$ cat config.mk
export PLATFORM = asap7
export DESIGN_NAME = hamming_encoder
export DESIGN_NICKNAME = d
export VERILOG_FILES = /design/src/rtl/gray_area_package.sv /design/src/rtl/hamming_encoder.sv
export VERILOG_INCLUDE_DIRS = /design/src /design/src/rtl
export SDC_FILE = /design/constraint.sdc
export NUM_CORES = 1
export LEC_CHECK = 0
export BUFFER_PORTS_ARGS = -buffer_cell BUFx2_ASAP7_75t_R
export CAP_MARGIN = 20
export CORE_ASPECT_RATIO = 1.1
export CORE_MARGIN = 1
export CORE_UTILIZATION = 45
export CORNER = BC
export DETAILED_ROUTE_END_ITERATION = 6
export GPL_TIMING_DRIVEN = 0
export PLACE_DENSITY_LB_ADDON = 0.25
export SLEW_MARGIN = 5
export SYNTH_ARGS = -nofsm -noshare
export SYNTH_HDL_FRONTEND = slang
export SYNTH_SLANG_ARGS = --single-unit
$ cat constraint.sdc
# times in ps, capacitances in fF
create_clock -name clk_i -period 200 [get_ports clk_i]
set_clock_uncertainty 10 [all_clocks]
set_input_delay 30 -clock clk_i [delete_from_list [all_inputs] [get_ports clk_i]]
set_output_delay 30 -clock clk_i [all_outputs]
set_load 5 [all_outputs]
$ cat src/rtl/hamming_defines.svh
// Shared Hamming geometry: number of parity bits and total codeword width for a given payload width.
// Closed form of the smallest r with 2^r >= dw + r + 1, valid for payload widths 4..57.
`ifndef HAMMING_DEFINES_SVH
`define HAMMING_DEFINES_SVH

`define HAMMING_CODE_BITS(dw) (((dw) <= 4) ? 3 : ((dw) <= 11) ? 4 : ((dw) <= 26) ? 5 : 6)
`define HAMMING_CODED_WIDTH(dw) ((dw) + `HAMMING_CODE_BITS(dw))

`endif

$ cat src/rtl/gray_area_package.sv
// Codeword layout helpers: where each payload bit lands in the 1-based codeword,
// and which payload bits feed each parity bit.
package gray_area_package;

    localparam int MAX_DATA_WIDTH = 64;

    // Position of payload bit idx, skipping the power-of-two slots that hold parity.
    function automatic int data_pos(input int idx);
        int pos;
        int seen;
        pos  = 0;
        seen = -1;
        for (int p = 1; p < 128; p++) begin
            if ((p & (p - 1)) != 0) begin
                seen++;
                if (seen == idx && pos == 0) begin
                    pos = p;
                end
            end
        end
        return pos;
    endfunction

    // Payload bits whose codeword position has bit i set.
    function automatic logic [MAX_DATA_WIDTH-1:0] parity_mask(input int dw, input int i);
        logic [MAX_DATA_WIDTH-1:0] mask;
        mask = '0;
        for (int j = 0; j < MAX_DATA_WIDTH; j++) begin
            if (j < dw && ((data_pos(j) >> i) & 1) == 1) begin
                mask[j] = 1'b1;
            end
        end
        return mask;
    endfunction

endpackage

$ cat src/rtl/hamming_encoder.sv
// Hamming parity encoder: registers the accepted payload together with its even parity bits.
// Latency 1 cycle, one result per cycle; no backpressure, every valid input is accepted.
`include "hamming_defines.svh"

module hamming_encoder
    import gray_area_package::*;
#(
    parameter int DATA_WIDTH = 8
) (
    input  logic                                      clk_i,
    input  logic                                      rst_n_i,
    input  logic [DATA_WIDTH-1:0]                     data_in_i,
    input  logic                                      valid_in_i,
    output logic [DATA_WIDTH-1:0]                     data_out_o,
    output logic [`HAMMING_CODE_BITS(DATA_WIDTH)-1:0] parity_bits_o,
    output logic                                      valid_out_o
);

    localparam int CODE_BITS   = `HAMMING_CODE_BITS(DATA_WIDTH);
    localparam int CODED_WIDTH = `HAMMING_CODED_WIDTH(DATA_WIDTH);

    logic [DATA_WIDTH-1:0] data_d,   data_q;
    logic [CODE_BITS-1:0]  parity_d, parity_q;
    logic [CODE_BITS-1:0]  parity_comb;
    logic                  valid_d,  valid_q;

    // One parity term per power-of-two codeword position.
    for (genvar i = 0; i < CODE_BITS; i++) begin : g_parity
        localparam logic [MAX_DATA_WIDTH-1:0] MASK_FULL = parity_mask(DATA_WIDTH, i);
        localparam logic [DATA_WIDTH-1:0]     MASK      = MASK_FULL[DATA_WIDTH-1:0];
        assign parity_comb[i] = ^(data_in_i & MASK);
    end

    always_comb begin
        data_d   = data_q;
        parity_d = parity_q;
        valid_d  = valid_in_i;
        if (valid_in_i) begin
            data_d   = data_in_i;
            parity_d = parity_comb;
        end
    end

    always_ff @(posedge clk_i or negedge rst_n_i) begin
        if (!rst_n_i) begin
            data_q   <= '0;
            parity_q <= '0;
            valid_q  <= 1'b0;
        end else begin
            data_q   <= data_d;
            parity_q <= parity_d;
            valid_q  <= valid_d;
        end
    end

    assign data_out_o    = data_q;
    assign parity_bits_o = parity_q;
    assign valid_out_o   = valid_q;

endmodule

**Word level (Yosys, flattened, before mapping)**

Index checks and enable logic that the tools add are counted.
W data, S select, Z words.

- $add $sub $neg: 0
- Multiply operators: 0
- Div/mod/pow operators: 0
- $lt $le $gt $ge: 0
- Eq/ne operators: 0
- Shift operators: 0
- Multiplexer cells: 0
- Bitwise gates (word level): 0
- Reductions and logical operators: 4

Operators with widths:

| operator | count |
|---|---|
| $reduce_xor A8 Y1 | 4 |

- Bits in registers: 13
- Latch bits: 0
- Bits in writable memories: 0
- Bits in read-only memories: 0
- Input bits: 11
- Output and inout port bits: 13
- Word-level logic and storage cells: 7
- Memories: 0

**Depth between registers and ports, before layout**

Gate-level depths: netlist of run 1.

- Word-level depth: 1
- Mapped depth: 4
- Depth with buffers taken out: 4

**Least setup slack after synthesis of run 1**

Ideal clock, no wire load.

- Path type: input to register
- From: input valid_in_i
- To: register parity_q[2], in the netlist parity_bits_o[2]
- Setup time: 14.7 ps
- Data arrival time: 99.5 ps
- Slack: 75.8 ps
- Cell stages on the path: 4
- Path buffers: 2
- Cells stage by stage: BUFx2 BUFx3 NAND2x1 OA21x2

RTL lines:

| item | RTL line | text |
|---|---|---|
| from (decl) | hamming_encoder.sv:13 | `input logic valid_in_i,` |
| to (signal assigned) | hamming_encoder.sv:51 | `parity_q <= parity_d;` |
| to (decl) | hamming_encoder.sv:23 | `logic [CODE_BITS-1:0] parity_d, parity_q;` |

**Final worst setup path of run 1**

- From: register data_q[6], in the netlist data_out_o[6]
- To: output data_out_o[6]

RTL lines:

| item | RTL line | text |
|---|---|---|
| from (decl) | hamming_encoder.sv:22 | `logic [DATA_WIDTH-1:0] data_d, data_q;` |
| from (signal assigned) | hamming_encoder.sv:50 | `data_q <= data_d;` |
| to (decl) | hamming_encoder.sv:14 | `output logic [DATA_WIDTH-1:0] data_out_o,` |

No word-level cell between the ends.

==> summary.md, run 1 <==
| Metric | Value |
|---|---|
| H-tree level count | 1 |
| Status | finished, final reports clean |
| Mean Syn Cell Area | 0.149 sq um |
| Routed len/inst | 1.11 um |
| Setup CP Type | reg -> out |
| Register area share after synthesis | 49.3% |
| Layout area overhead | 37.6% |
| Post-route ant nets | 0 |
| VDD IR max | 5.99 mV |
| Largest area contributor in the netlist | DFFASRHQNx1 |
| FF+latch area | 4.93 sq um |
| Crit path time final | 145 ps |
| Ports | 24 |
| DRC viols | 0 |
| Final net count | 121 |
| Number of global-route vias before repair | 670 |
| Top cells by area, synth | DFFASRHQNx1, XNOR2x1, XNOR2x2 |
| Final worst path period share | 72.7% |
| IO buf count | 23 |
| Startpoint type of the worst setup path | flip-flop |
| Xor and xnor area share after synthesis | 20.3% |
| Layout fillers | 123 |
| Critical path required time | 160 ps |
| Largest net degree at the start of global routing | 14 |
| Slew headroom | 87.0% |
| Synth top area share | 49.3% |
| Gr ovfl total | 0 |
| CTS tree | built |
| Slew Viols, Final | 0 |
| Inserted Clock Buffers | 3 |
| Critical Path Sink Type | output port |
| Post-Syn Area | 10.0 sq um |
| Cell Count Post-Placement | 138 |
| Final setup violation count | 0 |
| Yosys warns | 1 |
| Synth cell types | 12 |
| Post-synthesis adder-cell area fraction | 0% |
| Ant diodes | 0 |
| Layout Cells excl Fill | 145 |
| Lkg Pwr | 6.27 nW |
| Worst EP arrival | 105 ps |
| Simple-gate share of the synthesized area | 10.5% |
| Initial DRC count | 7 |
| Die Y | 6.95 um |
| Die ar. | 45.1 sq um |
| HP Class | in -> async |
| Layout cell share with drive strength beyond 1 | 38.5% |
| Max Fclk | 6.88 GHz |
| Post-CTS Setup Bufs | 0 |
| Worst-Skew Late Latency | 30 ps |
| Cells after Synth | 67 |
| Largest family of logic cells by synthesized area | XOR/XNOR gates |
| CTS root buf | BUFx2 |
| Power Dens Cells | 18,700 nW/um^2 |
| Crit Path Max Fanout | 2 |
| Placeable Area | 21.5 sq um |
| Num rows | 18 |
| Final WL | 161 um |
| Hpwl dp | 131 um |
| Placer's final routability congestion estimate | 0.476 |
| Max Cap Viol | 0 |
| # clock sinks | 13 |
| Vias per std cell | 4.49 |
| RSZ-0062 raised after global routing | false |
| Die Span X | 6.50 um |
| Pre-Repair DR Iteration Count | 2 |
| Measured slew at the worst slew-check pin | 41.7 ps |
| Maximum clock path buffer count | 2 |
| Synthesized flop and latch total | 13 |
| Hold Vio Cnt, Final | 0 |
| Initial Utilization | 46.5% |
| Compound-Gate Fraction of Synth Area | 11.1% |
| Gr usage total | 4.97% |
| Clock transition at path regs | 17 ps |
| Global-route wire length before repair | 278 um |
| DR vias | 651 |
| Area of the multi-input gates | 4.18 sq um |
| Total negative slack | 0 ps |
==> registers in the layout, indices dropped and copies added (netlist names) <==
register       count
data_out_o         8
parity_bits_o      4
valid_out_o        1
==> cells in the mapped netlist <==
library cell  instances
AO21x2                1
BUFx2                 2
INVx1                14
OA21x2                3
DFFASRHQNx1          13
XNOR2x1               7
XNOR2x2               5
BUFx3                 1
TIEHIx1               1
NOR2x1                9
NAND2x1               3
AO21x1                8
==> layer usage <==
metal / track usage, % / routed length [um]
M2: 9.19 / 53
M3: 9.40 / 79
M4: 2.62 / 16
M5: 3.54 / 11
M6: 0 / 0
M7: 0 / 0
==> final timing paths <==
kind,startpoint,end,slack (ps),cells past startpoint
setup / recovery,data_out_o[6],data_out_o[6],55,2
hold / removal,rst_n_i,data_out_o[0],3,2
setup reg to reg,data_out_o[4],data_out_o[4],109,2
hold reg to reg,data_out_o[5],data_out_o[5],39,2
max in group asynchronous,rst_n_i,parity_bits_o[3],167,2
min in group clk_i,data_in_i[1],data_out_o[1],4,2
==> critical path: stages (launching register included) <==
cell and delay, ps:
DFFASRHQNx1 46, INVx1 9, BUFx2 20
==> layout by cell type, fill, tap and decap left out <==
cell type    count
BUFx2           32
XNOR2x1          7
TIEHIx1         13
NAND2x1          3
XNOR2x2          5
DFFASRHQNx1     13
AO21x1           8
OA21x2           3
INVx1           14
BUFx3            1
AO21x2           1
NOR2x1           9
==> metrics by stage <==
stage	setup WS, ps	utilization [%]	hold WS [ps]	power (W)	area (sq um)
detailed placement	55.3	61.6	22.3	0.000202	13.3
floorplan	75.8	-	3.10	0.000176	10.5
global placement	55.4	61.6	22.0	0.000202	13.3
CTS	53.2	64.0	2.75	0.000260	13.8
finish	54.6	64.0	2.81	0.000258	13.8
global route	49.5	64.0	2.05	0.000267	13.8
==> area by class of cell <==
cell class	count	share of cell area (%)
timing repair buffer	26	13.8
sequential	13	35.8
multi-input combinational	36	30.4
inverter	14	4.45
tie	13	4.13
clock buffer	4	2.12
buffer	3	1.69
tap	36	7.63
==> timing repair <==
| item | 4_1_cts | 5_1_grt |
|---|---|---|
| hold endpoints to repair | 14 | 0 |
| resized for setup | 0 | 0 |
| hold buffers | 3 | 0 |
==> cells by family (layout without fill, tap and decap cells) <==
group,Yosys count,in the layout
AO/OA/AOI/OAI,12,12
buffers and inverters,17,47
other,1,13
flip-flops,13,13
AND/OR/NAND/NOR,12,12
XOR/XNOR,12,12
==> power breakdown <==
| part | internal (W) | switching, W | leakage (nW) |
|---|---|---|---|
| combinational | 0.0000453 | 0.0000536 | 4.57 |
| sequential | 0.0000949 | 0.00000716 | 1.53 |
| clock | 0.0000266 | 0.0000302 | 0.174 |
No activity file was read; power rests on OpenSTA's default activity.
==> run 2: changes to the inputs <==
clock period = 150 ps   (was 200 ps; I/O delays follow)
==> run 2 against run 1 <==
  * Sequential share of layout area down 1.5 points
  * Clock-buffer cell count did not move
  * First-iteration DRC count is 71% higher
  * Sequential power up 33%
  * Global-route usage increased by 0.40 points
  * Wire length rose by 7.5%
  * Critical path depth stayed put
  * Non-clock buffer count grew 8
  * Setup slack lost 43 ps
  * Largest power group is now combinational cells
  * Cell area increased by 4.2%
  * Highest routed layer unchanged
  * Die area did not move
==> summary.md, run 2 (synthesized netlist as in run 1, its figures left out) <==
| Metric | Value |
|---|---|
| # clock sinks | 13 |
| Cell Count Post-Placement | 138 |
| VDD IR max | 8.40 mV |
| Die Span X | 6.50 um |
| Status | finished, final reports clean |
| Initial Utilization | 46.5% |
| Hold path endpoint | valid_out_o |
| Die ar. | 45.1 sq um |
| Final worst path period share | 92.2% |
| Worst-Skew Late Latency | 30 ps |
| Placeable Area | 21.5 sq um |
| Gr usage total | 5.37% |
| Die Y | 6.95 um |
| Placed instance area | 13.3 sq um |
| Ant diodes | 0 |
| Capturing point of the worst reg2reg path | data_out_o[2] |
| Slew headroom | 86.7% |
| Lkg Pwr | 6.62 nW |
| Critical Path Sink Type | output port |
| Power Dens Cells | 24,400 nW/um^2 |
| Hpwl dp | 131 um |
| Leading cell types in the layout, fill and taps excluded | BUFx2, INVx1, DFFASRHQNx1, TIEHIx1, NOR2x1 |
| DR vias | 690 |
| Layout area overhead | 43.4% |
| Hold Vio Cnt, Final | 0 |
| Leading cell type in the layout, fill and taps excluded | BUFx2 |
| Crit path time final | 138 ps |
| CTS tree | built |
| Slew Viols, Final | 0 |
| CTS root buf | BUFx2 |
| Worst EP arrival | 106 ps |
| Final net count | 129 |
| Gr ovfl total | 0 |
| Measured slew at the worst slew-check pin | 42.7 ps |
| Routed len/inst | 1.13 um |
| Total negative slack | 0 ps |
| Utilization after layout | 66.7% |
| Inserted Clock Buffers | 3 |
| Ports | 24 |
| Pre-Repair DR Iteration Count | 4 |
| Initial DRC count | 12 |
| Reg2reg setup slack | 59 ps |
| Placer's final routability congestion estimate | 0.476 |
| Final setup violation count | 0 |
| Crit Reg-Reg Startpoint | data_out_o[2] |
| Max reg flops | 8 |
| Vias per std cell | 4.51 |
| Max Cap Viol | 0 |
| Max Fclk | 7.23 GHz |
| Setup CP Type | reg -> out |
| Number of global-route vias before repair | 700 |
| Min-delay src | valid_in_i |
| H-tree level count | 1 |
| Post-CTS Setup Bufs | 0 |
| Final Power | 0.000350 W |
| Global-route wire length before repair | 302 um |
| Layout cell share with drive strength beyond 1 | 42.7% |
| Post-route ant nets | 0 |
| Clock transition at path regs | 17 ps |
| Startpoint type of the worst setup path | flip-flop |
| Finished Cell Area | 14.3 sq um |
| IO buf count | 23 |
| DRC viols | 0 |
| HP Class | in -> reg |
| Layout Cells excl Fill | 153 |
| Hold depth | 3 |
| Largest net degree at the start of global routing | 14 |
| Final WL | 173 um |
| R2r worst-path depth | 2 |
| RSZ-0062 raised after global routing | false |
| Critical path required time | 118 ps |
| Layout fillers | 120 |
| Crit Path Max Fanout | 2 |
| Maximum clock path buffer count | 2 |
| Num rows | 18 |
-- run 2: cell types whose count changed in the layout (fill, tap and decap cells not counted) --
cell	delta
BUFx2	+8
-- run 2: how the worst max path moves through the flow --
stage / start / end
floorplan: valid_in_i / parity_bits_o[2]
global placement: data_in_i[6] / parity_bits_o[3]
detailed placement: data_in_i[6] / parity_bits_o[0]
CTS: data_out_o[6] / data_out_o[6]
global route: data_out_o[0] / data_out_o[0]
finish: data_out_o[6] / data_out_o[6]
-- run 2: area by class of cell --
class	instances	area, sq um	area share (%)
Sequential cell	13	4.93	34.3
Multi-Input combinational cell	36	4.18	29.2
Timing Repair Buffer	34	2.48	17.3
Tap cell	36	1.05	7.32
Inverter	14	0.612	4.27
Tie cell	13	0.569	3.96
Clock buffer	4	0.292	2.03
Buffer	3	0.233	1.63
-- run 2: worst max-delay path: stages, from the launching register on --
cell and delay [ps]:
DFFASRHQNx1 47, INVx1 9, BUFx2 20
-- run 2: metrics by stage --
| stage | hold WS, ps | worst slack, ps |
|---|---|---|
| after detailed placement | 14.8 | 12.8 |
| after CTS | 4.30 | 10.7 |
| final | 5.26 | 11.7 |
| after floorplan | -4.40 | 33.3 |
| after global routing | 3.76 | 7.03 |
| after global placement | 14.5 | 12.9 |
-- run 2: what timing repair did --
item                      4_1_cts  5_1_grt
hold endpoints to repair       21        0
hold buffers                   11        0
resized for setup               0        0
-- run 2: per-layer routing --
metal  vias up  wire (um)  share of wire, %  track usage (%)
M1         271          -                 -                -
M2         362         56                32             9.88
M3          41         88                51             10.7
M4          16         18                10             2.62
M5           0          9               5.2             3.36
M6           0          0                 0                0
M7           -          0                 0                0
-- run 2: power breakdown --
| part | switching [W] | internal [W] | leakage (nW) |
|---|---|---|---|
| sequential | 0.00000962 | 0.000127 | 1.53 |
| combinational | 0.0000726 | 0.0000639 | 4.92 |
| clock | 0.0000414 | 0.0000355 | 0.174 |
==> run 3: changes to the inputs <==
CORE_UTILIZATION = 50   (was 45)
==> run 3 against run 2 <==
  * Maximum frequency fell by 1.0%
  * Combinational power about the same
  * Die area is 7.1% lower
  * Total power is 0.44% higher
  * Final cell count shrank 1.3%
  * Sequential cell count stayed put
  * Clock power up 2%
  * Highest routed layer unchanged
  * Setup slack worse by 1.4 ps
  * Sequential power hardly changed
  * Largest cell class unchanged
==> summary.md, run 3 (synthesized netlist as in run 1, its figures left out) <==
| Metric | Value |
|---|---|
| Worst-Skew Late Latency | 30 ps |
| Sequential share of power | 38.9% |
| Ports | 24 |
| Power Dens Cells | 24,600 nW/um^2 |
| Sw Share | 35.7% |
| Hold path endpoint | valid_out_o |
| Status | finished, final reports clean |
| Worst-path cell chain | INVx1 > BUFx2 |
| Initial Utilization | 51.7% |
| Critical Path Sink Type | output port |
| Die ar. | 41.9 sq um |
| Measured slew at the worst slew-check pin | 42.1 ps |
| Net Sw Power | 0.000125 W |
| Capturing point of the worst reg2reg path | data_out_o[0] |
| Final setup violation count | 0 |
| Max Cap Viol | 0 |
| Placed instance area | 13.2 sq um |
| Min-delay src | valid_in_i |
| Ant diodes | 0 |
| Die Y | 6.69 um |
| Final worst path period share | 93.1% |
| Hold depth | 3 |
| Combinational Power Share | 38.9% |
| DR vias | 667 |
| Max stage delay on crit path | 47 ps |
| Hpwl dp | 130 um |
| Placeable Area | 19.3 sq um |
| Maximum clock path buffer count | 2 |
| Pre-Repair DR Iteration Count | 2 |
| Int Pwr | 0.000226 W |
| Startpoint type of the worst setup path | flip-flop |
| Num rows | 17 |
| Reg2reg setup slack | 58 ps |
| Final net count | 129 |
| Leading cell type in the layout, fill and taps excluded | BUFx2 |
| Critical path required time | 118 ps |
| Gr usage total | 5.83% |
| Hold Vio Cnt, Final | 0 |
| Layout cell share with drive strength beyond 1 | 42.7% |
| CTS root buf | BUFx2 |
| Die Span X | 6.26 um |
| Slew headroom | 86.8% |
| Clock network power share | 22.3% |
| Crit Path Max Fanout | 2 |
| IO buf count | 23 |
| H-tree level count | 1 |
| HP Class | in -> reg |
| Post_cts resized | 0 |
| Worst EP arrival | 107 ps |
| Crit Reg-Reg Startpoint | data_out_o[0] |
| R2r worst-path depth | 2 |
| Final WL | 172 um |
| Max reg flops | 8 |
| Gr ovfl total | 0 |
| Routed len/inst | 1.14 um |
| CP max stage cell | DFFASRHQNx1 |
| # clock sinks | 13 |
| Lkg Pwr | 6.62 nW |
| Post-CTS Setup Bufs | 0 |
| Largest net degree at the start of global routing | 14 |
| Number of global-route vias before repair | 697 |
| RSZ-0062 raised after global routing | false |
| Placer's final routability congestion estimate | 0.501 |
| Leading cell types in the layout, fill and taps excluded | BUFx2, INVx1, DFFASRHQNx1, TIEHIx1, NOR2x1 |
| Hold slack | 3.95 ps |
| Inserted Clock Buffers | 3 |
| Layout fillers | 114 |
| Layout area overhead | 42.9% |
| CTS tree | built |
| VDD IR max | 7.49 mV |
| Initial DRC count | 1 |
| Global-route wire length before repair | 287 um |
| DRC viols | 0 |
| Slew Viols, Final | 0 |
| Clock transition at path regs | 19 ps |
| Crit path time final | 140 ps |
| Finished Cell Area | 14.3 sq um |
| Post-route ant nets | 0 |
| Vias per std cell | 4.42 |
| Total negative slack | 0 ps |
| Setup CP Type | reg -> out |
| Max Fclk | 7.16 GHz |
## run 3: cell counts in the layout (fill, tap and decap cells not counted)
Identical to the previous run, type by type.
## run 3: power groups by stage
stage               registers, W   logic, W  clock network [W]
floorplan               0.000138  0.0000963                  0
global placement        0.000139   0.000130                  0
detailed placement      0.000139   0.000130                  0
CTS                     0.000137   0.000137          0.0000778
global route            0.000137   0.000142          0.0000830
finish                  0.000137   0.000136          0.0000781
## run 3: worst max-delay path by stage
stage             startpoint          endpoint  slack, ps  cells after the start
2_1_floorplan     valid_in_i  parity_bits_o[2]         33                      4
3_3_place_gp    data_in_i[6]  parity_bits_o[3]         14                      5
3_5_place_dp    data_in_i[6]  parity_bits_o[0]         14                      5
4_1_cts        data_out_o[4]     data_out_o[4]         10                      2
5_1_grt        data_out_o[3]     data_out_o[3]          6                      2
6_report       data_out_o[3]     data_out_o[3]         10                      2
## run 3: layer usage
metal | GRT usage (%) | vias up | routed length [um]
M7 | 0 | - | 0
M3 | 11.9 | 35 | 89
M2 | 10.0 | 348 | 52
M5 | 3.39 | 0 | 14
M6 | 0 | 0 | 0
M4 | 3.57 | 14 | 16
M1 | - | 270 | -
## run 3: stage by stage
| stage | total power (W) | instances | worst slack [ps] | utilization, % |
|---|---|---|---|---|
| floorplan | 0.000234 | 79 | 33.3 | - |
| global placement | 0.000269 | 136 | 13.5 | 68.3 |
| detailed placement | 0.000270 | 136 | 13.7 | 68.3 |
| CTS | 0.000351 | 150 | 10.3 | 73.5 |
| global route | 0.000362 | 151 | 6.44 | 73.9 |
| finish | 0.000351 | 151 | 10.3 | 73.9 |
## run 3: cell type report
class / instances / area (sq um) / area share (%)
plain buffers: 3 / 0.233 / 1.63
clock buffers: 4 / 0.292 / 2.04
inverters: 14 / 0.612 / 4.29
multi-input cells: 36 / 4.18 / 29.3
flip-flops and latches: 13 / 4.93 / 34.5
well taps: 34 / 0.991 / 6.94
tie cells: 13 / 0.569 / 3.98
repair buffers: 34 / 2.48 / 17.3
## run 3: critical path: cells and delay by family, from the launching register on
kind	cells	cell delay, ps
flip-flops	1	47
buffers and inverters	2	29
## run 3: timing repair
action,in CTS,in global routing
endpoints found under the setup margin,0,0
hold endpoints to repair,20,1
hold buffers,10,1
